`src/rtl/integrator_diff_sat.sv`:
```
// integrator_diff_sat: saturating first difference y[n] = sat(x[n] - x[n-1]) of a signed running-sum stream.
// Latency 1 cycle from accept to out_valid; single-entry output register, 1 sample/cycle with out_ready high.
// Backpressure: in_ready = ~clr & (~out_valid | out_ready), held low in reset. Optional DIFF_SATCNT_EN adds sat_count.
module integrator_diff_sat #(
  parameter int WIDTH = 10
) (
  input  logic             system1000,
  input  logic             system1000_rstn,
  input  logic             clr,
  input  logic             in_valid,
  output logic             in_ready,
  input  logic [WIDTH-1:0] in_data,
  output logic             out_valid,
  input  logic             out_ready,
  output logic [WIDTH-1:0] out_data,
  output logic             out_sat,
  output logic             sat_sticky
`ifdef DIFF_SATCNT_EN
  ,
  output logic [7:0]       sat_count
`endif
);

  localparam logic [WIDTH-1:0] MAX_POS = {1'b0, {(WIDTH-1){1'b1}}};
  localparam logic [WIDTH-1:0] MIN_NEG = {1'b1, {(WIDTH-1){1'b0}}};

  typedef enum logic {EMPTY = 1'b0, FULL = 1'b1} state_t;

  state_t           state;
  state_t           state_next;
  logic [WIDTH-1:0] prev;
  logic [WIDTH:0]   diff;
  logic             accept;
  logic             sat_next;
  logic [WIDTH-1:0] data_next;

  assign out_valid = (state == FULL);
  // Ready is masked during reset so nothing is consumed while the block is held.
  assign in_ready  = system1000_rstn & ~clr & (~out_valid | out_ready);
  assign accept    = in_valid & in_ready;

  // Exact difference in WIDTH+1 bits, then clip to the WIDTH-bit signed range.
  always_comb begin
    diff      = {in_data[WIDTH-1], in_data} - {prev[WIDTH-1], prev};
    sat_next  = 1'b0;
    data_next = diff[WIDTH-1:0];
    if (diff[WIDTH] != diff[WIDTH-1]) begin
      sat_next  = 1'b1;
      data_next = diff[WIDTH] ? MIN_NEG : MAX_POS;
    end
  end

  // Output register occupancy: fill on accept, drain on out_ready, hold otherwise.
  always_comb begin
    state_next = state;
    case (state)
      EMPTY: if (accept) state_next = FULL;
      FULL: begin
        if (accept)         state_next = FULL;
        else if (out_ready) state_next = EMPTY;
      end
      default: state_next = EMPTY;
    endcase
  end

  // State register; reset and clr both discard any pending output.
  always_ff @(posedge system1000) begin
    if (!system1000_rstn || clr) state <= EMPTY;
    else                          state <= state_next;
  end

  // History, output payload and sticky flag; payload only changes on accept.
  always_ff @(posedge system1000) begin
    if (!system1000_rstn) begin
      prev       <= '0;
      out_data   <= '0;
      out_sat    <= 1'b0;
      sat_sticky <= 1'b0;
    end else if (clr) begin
      prev       <= '0;
      sat_sticky <= 1'b0;
    end else if (accept) begin
      prev       <= in_data;
      out_data   <= data_next;
      out_sat    <= sat_next;
      sat_sticky <= sat_sticky | sat_next;
    end
  end

`ifdef DIFF_SATCNT_EN
  // Clip event counter, saturating at 255.
  always_ff @(posedge system1000) begin
    if (!system1000_rstn || clr)                    sat_count <= 8'd0;
    else if (accept && sat_next && sat_count != 8'hFF) sat_count <= sat_count + 8'd1;
  end
`endif

endmodule

```
`config.mk`:
```
export PLATFORM = ihp-sg13g2
export DESIGN_NAME = integrator_diff_sat
export DESIGN_NICKNAME = d
export VERILOG_FILES = /design/src/rtl/integrator_diff_sat.sv
export SDC_FILE = /design/constraint.sdc
export NUM_CORES = 1
export LEC_CHECK = 0
export ABC_AREA = 1
export BUFFER_PORTS_ARGS = -buffer_cell sg13g2_buf_4
export CORE_MARGIN = 22
export CORE_UTILIZATION = 55
export DETAILED_ROUTE_END_ITERATION = 10
export GPL_TIMING_DRIVEN = 0
export PLACE_DENSITY = 0.87
export SYNTH_ARGS = -nofsm -noshare
export SYNTH_HDL_FRONTEND = slang
export SYNTH_SLANG_ARGS = --single-unit
```
`constraint.sdc`:
```
create_clock -name system1000 -period 1.9 [get_ports system1000]
set_input_delay 0.38 -clock system1000 [delete_from_list [all_inputs] [get_ports system1000]]
set_output_delay 0.38 -clock system1000 [all_outputs]
set_load 0.02 [all_outputs]
```
==> flow_metrics.py, run 1 <==
metrics = {
    "worst_hold_path": {
        "min_from": "prev[1]",
        "min_to": "prev[1]",
        "holdCritPathClass": "flop to flop",
        "hold_depth": 2,
    },
    "timing": {
        "worst_slack_ns": 0.2899,
        "skew_ns": 0.006848,
        "hold_viol": 0,
        "setup_viol_count_final": 0,
        "min_period_ns": 1.610,
        "rsz0062_at_grt": "no",
        "drv_fanout": 0,
        "slew_violations": 0,
        "final.setup.tns_ns": 0,
        "finalCritPeriodShare": 0.8474,
        "max_freq_mhz": 621.1,
        "max_slew.worst_pin.slew_ns": 0.1846,
        "slew_headroom": 0.9264,
    },
    "die": {
        "pin_count": 29,
        "start_util": 0.5675,
        "die_x_microns": 109.8,
        "die_y_microns": 109.8,
        "rows": 17,
        "num_tap_cells": 0,
        "core_area_sq_mm": 0.004195,
        "die_area_sq_mm": 0.01205,
    },
    "logic_synthesis": {
        "synth_warnings": 1,
        "yosysSeqAreaShare": 0.4733,
        "syn_area_sq_mm": 0.002380,
        "ys_seq_elements": 23,
        "syn_inst": 167,
        "syn_area_per_cell_sq_um": 14.25,
        "ys_types": 21,
    },
    "detailed_routing": {
        "drtAntennaViolNets": 0,
        "drcViolationCount": 0,
        "vias_per_cell": 5.291,
        "num_vias": 1217,
        "wl_microns": 4460,
        "drtPass1Iterations": 4,
        "drtIter0Drc": 58,
        "wire_per_inst_microns": 19.39,
    },
    "clock_tree": {
        "cts_root_buf": "buf_2",
        "clock_latency_ns": 0.20,
        "cts_setup_buffers": 0,
        "hold_buffers": 0,
        "cts_tree": "built",
        "cts_buffers": 5,
        "path_clk_slew_ns": 0.07,
        "clk_path_buf_depth": 2,
        "cts_repair_resize_count": 0,
        "htree_levels": 2,
        "clock-sinks": 23,
    },
    "pwr": {
        "leakagePower_nw": 88.60,
        "p_per_area_mw_per_mm2": 316.1,
        "peakVddDrop_uv": 2775,
    },
    "cells_and_area": {
        "n_antenna_cell": 0,
        "fin_nets": 246,
        "final_cell_mix": "34 x nand2_1, 28 x buf_4, 23 x dfrbpq_1, 23 x tiehi, 21 x o21ai_1",
        "area_delta_synth_final_pct": 28.05,
        "drive_above_1_share": 0.2000,
        "final_common_cell": "nand2_1",
    },
    "setup_path": {
        "r2r_cells": 17,
        "start_kind": "primary input",
        "ff2ff_setup_slack_ns": 0.30,
        "r2r-start": "prev[0]",
        "critical_path.reg2reg.endpoint": "out_sat",
        "crit_fanout": 8,
        "critPathRequiredTime_ns": 2.00,
        "crit_type": "primary input to flop",
        "crit_arrival_ns": 1.71,
        "setup.worst_path.end_class": "flop",
    },
    "global_route": {
        "grt_pass1_vias": 1332,
        "grtUsageTotal": 0.05673,
        "grt_max_degree": 9,
        "grt_pass1_wl_microns": 7603,
        "gr-total-overflow": 0,
        "antenna_found_initial": 0,
    },
    "place": {
        "gp_congestion": 0.5501,
        "numPortBuffers": 28,
        "dp_hpwl_microns": 3740,
        "place_ws_ns": 0.07040,
    },
    "outcome": {
        "outcome": "completed",
    },
    "run": {
        "drv_cap": 0,
    },
}
power by group:
part | total [W] | switching (W) | internal, W
Sequential | 0.000679 | 0.00000750 | 0.000671
Clock | 0.000155 | 0.000101 | 0.0000543
Combinational | 0.000129 | 0.0000719 | 0.0000575
Total | 0.000964 | 0.000181 | 0.000783
state kept, by name, summed over array words and instances, names as in the netlist:
name and cells:
out_sat 1, sat_sticky 1, out_data 10, out_valid 1
prev 10
final cells by class:
type | instances | area (sq um)
inverters | 21 | 127.0
repair buffers | 35 | 457.2
flip-flops and latches | 23 | 1127
multi-input cells | 117 | 1083
fillers | 207 | 1147
tie cells | 23 | 166.9
plain buffers | 5 | 36.29
clock inverters | 1 | 5.443
clock buffers | 5 | 45.36
synth_stat cells, drive strengths merged:
library cell | instances | area [sq um]
nand3 | 12 | 108.9
and2 | 1 | 9.072
a21oi | 18 | 174.2
tiehi | 1 | 7.258
o21ai | 21 | 190.5
dfrbpq | 23 | 1127
nand4 | 1 | 10.89
nand2b | 1 | 9.072
a22oi | 3 | 32.55
nor2 | 6 | 47.17
nor2b | 2 | 18.14
nand2 | 41 | 323.0
xor2 | 5 | 72.58
buf | 5 | 36.29
inv | 21 | 127.0
xnor2 | 6 | 87.09
routing by layer:
layer	track usage	wire length, microns	vias up
Metal5	0	0	-
Metal2	0.1397	2318	543
Metal1	-	-	661
Metal4	0	110	0
Metal3	0.09301	2031	13
per-stage QoR:
| stage | total power, W | util | instances | area, sq um | hold WS [ns] |
|---|---|---|---|---|---|
| 2_1_floorplan | 0.0007668 | - | 189 | 2540 | 0.2705 |
| 3_3_place_gp | 0.0008132 | 0.7024 | 217 | 2947 | 0.2816 |
| 3_5_place_dp | 0.0008196 | 0.7145 | 224 | 2997 | 0.2948 |
| 4_1_cts | 0.0009693 | 0.7266 | 230 | 3048 | 0.3124 |
| 5_1_grt | 0.001003 | 0.7266 | 230 | 3048 | 0.3248 |
| 6_report | 0.0009637 | 0.7266 | 230 | 3048 | 0.3104 |
worst max-delay path, stage by stage:
cell and delay, ns:
buf_4 0.08, nor2_2 0.04, o21ai_1 0.13, nand2_1 0.09, nand2_2 0.06, nand2_2 0.05
nand3_1 0.05, nand3_1 0.11, nand2_2 0.06, nand3_1 0.09, nand2_1 0.09, nand2_2 0.06
nand2_2 0.04, buf_1 0.15, nand2_1 0.09, nand2_2 0.06, a21oi_2 0.06
logic make-up (layout without fill, tap and decap cells):
logic type	Yosys count	after routing	synth area share
buffers and inverters	26	67	0.06860
xor gates and xnor gates	11	11	0.06708
AOI/OAI and AO/OA	42	42	0.1669
DFF	23	23	0.4733
other	1	23	0.003049
and+or+nand+nor	64	64	0.2210
how the worst max path moves through the flow:
| stage | to | slack, ns | start |
|---|---|---|---|
| 3_3_place_gp | out_sat | 0.24 | in_data[0] |
| 5_1_grt | out_sat | 0.10 | prev[0] |
| 4_1_cts | out_sat | 0.30 | prev[0] |
| 3_5_place_dp | out_sat | 0.07 | in_data[0] |
| 6_report | out_sat | 0.29 | in_data[0] |
| 2_1_floorplan | sat_sticky | 0.46 | in_data[0] |
Power figures use the tool's default switching activity.
==> inputs of run 2 (changes only) <==
--- a/config.mk
+++ b/config.mk
@@ -5,10 +5,10 @@
 export SDC_FILE = /design/constraint.sdc
 export NUM_CORES = 1
 export LEC_CHECK = 0
-export ABC_AREA = 1
+export ABC_AREA = 0
 export BUFFER_PORTS_ARGS = -buffer_cell sg13g2_buf_4
 export CORE_MARGIN = 22
-export CORE_UTILIZATION = 55
+export CORE_UTILIZATION = 56
 export DETAILED_ROUTE_END_ITERATION = 10
 export GPL_TIMING_DRIVEN = 0
 export PLACE_DENSITY = 0.87
==> constraint.sdc (replaced) <==
create_clock -name system1000 -period 1.6 [get_ports system1000]
set_input_delay 0.32 -clock system1000 [delete_from_list [all_inputs] [get_ports system1000]]
set_output_delay 0.32 -clock system1000 [all_outputs]
set_load 0.02 [all_outputs]
==> run 2 against run 1 <==
Synthesized cell count up 18%. Total power is 28% higher. Combinational power up 34%. Worst setup slack worse by 0.15 ns. Critical path depth down 9. Register-to-register slack lost 0.16 ns. Sequential cell count stayed put. Clock power grew 53%. Wire length up 15%. Critical endpoint is now out_data[7].
==> flow_metrics.py, run 2 <==
metrics = {
    "pwr": {
        "pwr-share-clk": 0.193,
        "peakVddDrop_uv": 2379,
        "p_per_area_mw_per_mm2": 355.6,
        "power_switching_w": 0.0002244,
        "power_w": 0.001232,
        "swShare": 0.1822,
        "p_int_w": 0.001007,
        "p_comb_frac": 0.140,
        "seq_power_share": 0.667,
        "leakagePower_nw": 97.18,
    },
    "detailed_routing": {
        "top_layer_used": "Metal4",
        "drtAntennaViolNets": 0,
        "wl_metal2_microns": 2826,
        "drtIter0Drc": 87,
        "wire_per_inst_microns": 19.59,
        "num_vias": 1436,
        "route.metal3.wl_microns": 2154,
        "drcViolationCount": 0,
        "vias_per_cell": 5.502,
        "wl_microns": 5112,
        "wl_metal4_microns": 132,
        "drtPass1Iterations": 4,
    },
    "setup_path": {
        "critPathTopFamily": "compound AO/OA/AOI/OAI gates",
        "crit_fanout": 5,
        "crit_type": "primary input to flop",
        "path_cells": "buf_4 > nand2b_2 > a221oi_1 > or3_1 > nand4_1 > a221oi_1 > mux2_1 > o21ai_1",
        "critPathBufInv": 1,
        "slowest_delay_ns": 0.27,
        "crit_arrival_ns": 1.52,
        "critPathRequiredTime_ns": 1.66,
        "setup.worst_path.end_class": "flop",
        "crit_path_frequent_cell": "a221oi_1",
        "start_kind": "primary input",
        "cp_slowest_cell": "a221oi_1",
    },
    "worst_hold_path": {
        "holdCritPathClass": "flop to flop",
    },
    "clock_tree": {
        "cts_root_buf": "buf_4",
        "path_clk_slew_ns": 0.04,
        "hold_buffers": 0,
        "clk_path_buf_depth": 2,
        "clock_latency_ns": 0.19,
        "cts_buffers": 5,
        "htree_levels": 2,
        "clock-sinks": 23,
        "cts_tree": "built",
    },
    "logic_synthesis": {
        "synth_ff_type": "dfrbpq_1",
        "synth_top_area_frac": 0.4094,
        "yosysMostFrequentCell": "o21ai_1",
        "syn_area_sq_mm": 0.002752,
        "syn_area_per_cell_sq_um": 13.97,
        "ys_seq_elements": 23,
        "synth_warnings": 1,
        "ys_types": 30,
        "syn_inst": 197,
        "netlist_top_cells_count": "29 x o21ai_1, 23 x dfrbpq_1, 20 x inv_1, 18 x a21oi_1, 17 x nand3_1",
        "netlist_top_cells_area": "dfrbpq_1 41%, o21ai_1 9.6%, a21oi_1 5.9%, nand3_1 5.6%, inv_1 4.0%",
        "yosysTopAreaCell": "dfrbpq_1",
        "yosysSeqAreaShare": 0.4094,
    },
    "place": {
        "gp_congestion": 0.4730,
        "post_dp_cell_area_sq_mm": 0.003355,
        "numPortBuffers": 28,
        "dp_hpwl_microns": 4146,
        "placed_cells": 252,
    },
    "cells_and_area": {
        "utilization": 0.7314,
        "final_cell_mix": "35 x buf_4, 29 x o21ai_1, 23 x dfrbpq_1, 23 x tiehi, 21 x inv_1",
        "drive_above_1_share": 0.1533,
        "reg_top3": "out_data: 10 flops, prev: 10 flops",
        "area_delta_synth_final_pct": 25.84,
        "num-fill-cells": 238,
        "fin_nets": 277,
        "stdcell_count": 261,
        "stdcell_area_sq_mm": 0.003464,
        "n_antenna_cell": 0,
        "final_common_cell": "buf_4",
    },
    "global_route": {
        "gr-total-overflow": 0,
        "grt_max_degree": 9,
        "grtUsageTotal": 0.05684,
        "grt_pass1_vias": 1432,
        "antenna_found_initial": 0,
        "grt_pass1_wl_microns": 8100,
    },
    "run": {
        "drv_cap": 0,
    },
    "timing": {
        "drv_fanout": 0,
        "min_period_ns": 1.463,
        "setup_viol_count_final": 0,
        "max_freq_mhz": 683.5,
        "hold_viol": 0,
        "slew_violations": 0,
        "skew_ns": 0.006847,
        "slew_headroom": 0.8596,
        "finalCritPeriodShare": 0.9144,
        "max_slew.worst_pin.slew_ns": 0.3520,
    },
    "outcome": {
        "outcome": "completed",
    },
    "die": {
        "die_y_microns": 114.1,
        "pin_count": 29,
        "num_tap_cells": 0,
        "die_area_sq_mm": 0.01302,
        "die_x_microns": 114.1,
        "start_util": 0.5812,
        "core_area_sq_mm": 0.004736,
        "rows": 18,
    },
}
## run 2: changes by cell type in the layout (fill, tap and decap cells not counted), moves of 4 or more
cell / previous run / this run
nand4_1: 1 / 6
nand3_1: 12 / 17
nand2_2: 7 / 1
nor2_1: 5 / 12
nand2_1: 34 / 7
o21ai_1: 21 / 29
nor2b_1: 2 / 8
buf_2: 5 / 1
nand2b_1: 1 / 12
a21o_1: 0 / 4
buf_4: 28 / 35
nand3b_1: 0 / 5
## run 2: area by class of cell
cell class	count	area [sq um]	area share
multi-input combinational	147	1459	0.4212
inverter	20	108.9	0.03143
clock inverter	1	5.443	0.001572
buffer	6	50.80	0.01467
clock buffer	5	72.58	0.02095
tie	23	166.9	0.04819
sequential	23	1127	0.3253
timing repair buffer	36	473.6	0.1367
## run 2: logic make-up after synthesis
kind of cell,synth area share
AND/OR/NAND/NOR,0.2657
AO/OA/AOI/OAI,0.1984
buffers and inverters,0.05801
flip-flops,0.4094
XOR/XNOR,0.05274
multiplexers,0.01318
other,0.002637
## run 2: worst paths after layout
check | slack (ns) | cells past startpoint | end | from
hold / removal | 0.30 | 2 | sat_sticky | sat_sticky
setup reg to reg | 0.14 | 7 | out_data[7] | prev[2]
hold reg to reg | 0.30 | 2 | sat_sticky | sat_sticky
setup / recovery | 0.14 | 8 | out_data[7] | in_data[0]
## run 2: power groups by stage
stage | registers, W | logic (W) | clock network (W)
final | 0.000821 | 0.000173 | 0.000237
after global routing | 0.000823 | 0.000191 | 0.000262
after CTS | 0.000821 | 0.000171 | 0.000247
after detailed placement | 0.000831 | 0.000170 | 0
after global placement | 0.000831 | 0.000164 | 0
after floorplan | 0.000838 | 0.0000920 | 0
## run 2: repair_timing
action | in CTS | in global routing
endpoints found under the setup margin | 0 | 3
hold endpoints to repair | 0 | 0
gates resized for setup | 0 | 0
setup buffers | 0 | 3
## run 2: metrics by stage
step / worst slack [ns] / TNS [ns] / hold slack [ns]
2_1_floorplan: 0.1154 / 0 / 0.2852
3_3_place_gp: -0.07979 / -0.1925 / 0.2807
3_5_place_dp: -0.09711 / -0.3670 / 0.2904
4_1_cts: 0.07178 / 0 / 0.3030
5_1_grt: -0.03824 / -0.03824 / 0.3116
6_report: 0.1370 / 0 / 0.2954
## run 2: worst min-delay path: stages (launching register included)
cell and delay (ns):
dfrbpq_1 0.18, inv_1 0.03, a21oi_1 0.05
## run 2: routing by layer
layer   vias up  GRT usage
Metal5        -          0
Metal4        0          0
Metal1      801          -
Metal3       28    0.08291
Metal2      607     0.1541
==> inputs of run 3 (changes only) <==
--- a/config.mk
+++ b/config.mk
@@ -7,11 +7,14 @@
 export LEC_CHECK = 0
 export ABC_AREA = 0
 export BUFFER_PORTS_ARGS = -buffer_cell sg13g2_buf_4
+export CELL_PAD_IN_SITES_DETAIL_PLACEMENT = 1
+export CELL_PAD_IN_SITES_GLOBAL_PLACEMENT = 1
 export CORE_MARGIN = 22
-export CORE_UTILIZATION = 56
+export CORE_UTILIZATION = 45
+export CTS_BUF_LIST = sg13g2_buf_4 sg13g2_buf_8
 export DETAILED_ROUTE_END_ITERATION = 10
 export GPL_TIMING_DRIVEN = 0
-export PLACE_DENSITY = 0.87
+export PLACE_DENSITY = 0.89
 export SYNTH_ARGS = -nofsm -noshare
 export SYNTH_HDL_FRONTEND = slang
 export SYNTH_SLANG_ARGS = --single-unit
==> run 3 against run 2 <==
Sequential cell count did not move. Clock skew barely moved. Fmax rose by 2.2%. Die area rose by 15%. Worst setup slack improved by 0.031 ns. Critical path type unchanged.
==> flow_metrics.py, run 3 (synthesis results as in run 2) <==
metrics = {
    "cells_and_area": {
        "regArea_sq_mm": 0.001127,
        "final_common_cell": "buf_4",
        "area_delta_synth_final_pct": 26.10,
        "final_cell_mix": "34 x buf_4, 29 x o21ai_1, 23 x dfrbpq_1, 23 x tiehi, 21 x inv_1",
        "num-fill-cells": 426,
        "drive_above_1_share": 0.1483,
        "stdcell_area_sq_mm": 0.003471,
        "n_antenna_cell": 0,
        "reg_top3": "out_data: 10 flops, prev: 10 flops",
        "multi_input_area_sq_mm": 0.001459,
        "fin_nets": 279,
    },
    "setup_path": {
        "r2r_cells": 8,
        "setup.worst_path.end_class": "flop",
        "critPathRequiredTime_ns": 1.66,
        "start_kind": "primary input",
        "crit_type": "primary input to flop",
        "crit_arrival_ns": 1.49,
        "crit_fanout": 5,
        "r2r-start": "prev[1]",
        "critical_path.reg2reg.endpoint": "out_data[7]",
        "ff2ff_setup_slack_ns": 0.17,
    },
    "timing": {
        "min_period_ns": 1.432,
        "hold_viol": 0,
        "rsz0062_at_grt": "no",
        "max_freq_mhz": 698.2,
        "drv_fanout": 0,
        "slew_violations": 0,
        "skew_ns": 0.006819,
        "slew_headroom": 0.8229,
        "setup_viol_count_final": 0,
        "finalCritPeriodShare": 0.8951,
        "max_slew.worst_pin.slew_ns": 0.4441,
    },
    "place": {
        "post_dp_cell_area_sq_mm": 0.003355,
        "dp_hpwl_microns": 4816,
        "gp_congestion": 0.4727,
        "numPortBuffers": 28,
    },
    "pwr": {
        "peakVddDrop_uv": 3080,
        "pwr-share-clk": 0.200,
        "power_switching_w": 0.0002390,
        "leakagePower_nw": 140.0,
        "power_w": 0.001246,
        "p_per_area_mw_per_mm2": 358.9,
        "p_int_w": 0.001007,
        "seq_power_share": 0.659,
        "p_comb_frac": 0.140,
        "swShare": 0.1919,
    },
    "worst_hold_path": {
        "min_to": "out_sat",
        "hold_depth": 2,
        "holdCritPathClass": "flop to flop",
        "min_from": "out_sat",
    },
    "detailed_routing": {
        "wire_per_inst_microns": 22.50,
        "drtIter0Drc": 89,
        "drcViolationCount": 0,
        "drtPass1Iterations": 4,
        "wl_microns": 5917,
        "num_vias": 1470,
        "drtAntennaViolNets": 0,
        "vias_per_cell": 5.589,
    },
    "global_route": {
        "grtUsageTotal": 0.05736,
        "antenna_found_initial": 0,
        "grt_busiest_layer": "Metal2",
        "gr-total-overflow": 0,
        "metal2_usage": 0.1488,
        "grtUsagemetal3": 0.08832,
        "grt_max_degree": 9,
        "grt_pass1_wl_microns": 9388,
        "grtUsagemetal4": 0,
        "grt_pass1_vias": 1570,
    },
    "clock_tree": {
        "hold_buffers": 0,
        "cts_root_buf": "buf_4",
        "clk_path_buf_depth": 2,
        "path_clk_slew_ns": 0.04,
        "htree_levels": 2,
        "cts_buffers": 5,
        "clock-sinks": 23,
        "clock_latency_ns": 0.19,
        "cts_tree": "built",
        "cts_setup_buffers": 0,
        "cts_repair_resize_count": 0,
    },
    "outcome": {
        "outcome": "completed",
    },
    "die": {
        "die_y_microns": 122.2,
        "core_area_sq_mm": 0.005879,
        "start_util": 0.4682,
        "pin_count": 29,
        "num_tap_cells": 0,
        "rows": 20,
        "die_x_microns": 122.2,
        "die_area_sq_mm": 0.01494,
    },
    "run": {
        "drv_cap": 0,
    },
}
==> run 3: cell type report <==
class / instances / share of cell area
Clock buffer: 5 / 0.02091
Multi-Input combinational cell: 147 / 0.4203
Buffer: 6 / 0.01464
Timing Repair Buffer: 38 / 0.1385
Clock inverter: 1 / 0.001568
Inverter: 20 / 0.03136
Tie cell: 23 / 0.04809
Sequential cell: 23 / 0.3246
==> run 3: worst max-delay path: stages <==
cell and delay, ns:
buf_4 0.06, nand2b_2 0.12, a221oi_1 0.13, buf_2 0.13, or3_1 0.14, nand4_1 0.13
a221oi_1 0.21, mux2_1 0.21, o21ai_1 0.04
==> run 3: worst max path at each step <==
stage,start,to,slack (ns),cells after the start
after floorplan,in_data[0],sat_sticky,0.12,8
after detailed placement,in_data[0],sat_sticky,-0.16,9
after global placement,in_data[0],out_sat,-0.12,9
after CTS,prev[2],sat_sticky,0.03,8
after global routing,out_valid,out_data[5],0.08,8
final,in_data[0],out_data[7],0.17,9
==> run 3: through the flow <==
| step | setup TNS (ns) | setup WS (ns) | hold slack (ns) | utilization | instances |
|---|---|---|---|---|---|
| 2_1_floorplan | 0 | 0.1154 | 0.2852 | - | 219 |
| 5_1_grt | 0 | 0.08269 | 0.3062 | 0.5904 | 263 |
| 3_3_place_gp | -0.6831 | -0.1188 | 0.2822 | 0.5645 | 247 |
| 3_5_place_dp | -1.057 | -0.1565 | 0.2946 | 0.5707 | 252 |
| 6_report | 0 | 0.1678 | 0.2998 | 0.5904 | 263 |
| 4_1_cts | 0 | 0.02792 | 0.3013 | 0.5840 | 258 |
==> run 3: routing by layer <==
layer / part of all wire / routed length, microns
Metal2: 0.57 / 3381
Metal3: 0.42 / 2472
Metal4: 0.011 / 63
Metal5: 0 / 0
==> run 3: power groups by stage <==
stage / sequential, W / clock (W) / combinational (W)
6_report: 0.000821 / 0.000250 / 0.000175
5_1_grt: 0.000823 / 0.000278 / 0.000194
4_1_cts: 0.000821 / 0.000257 / 0.000174
3_5_place_dp: 0.000832 / 0 / 0.000173
3_3_place_gp: 0.000831 / 0 / 0.000167
2_1_floorplan: 0.000838 / 0 / 0.0000920
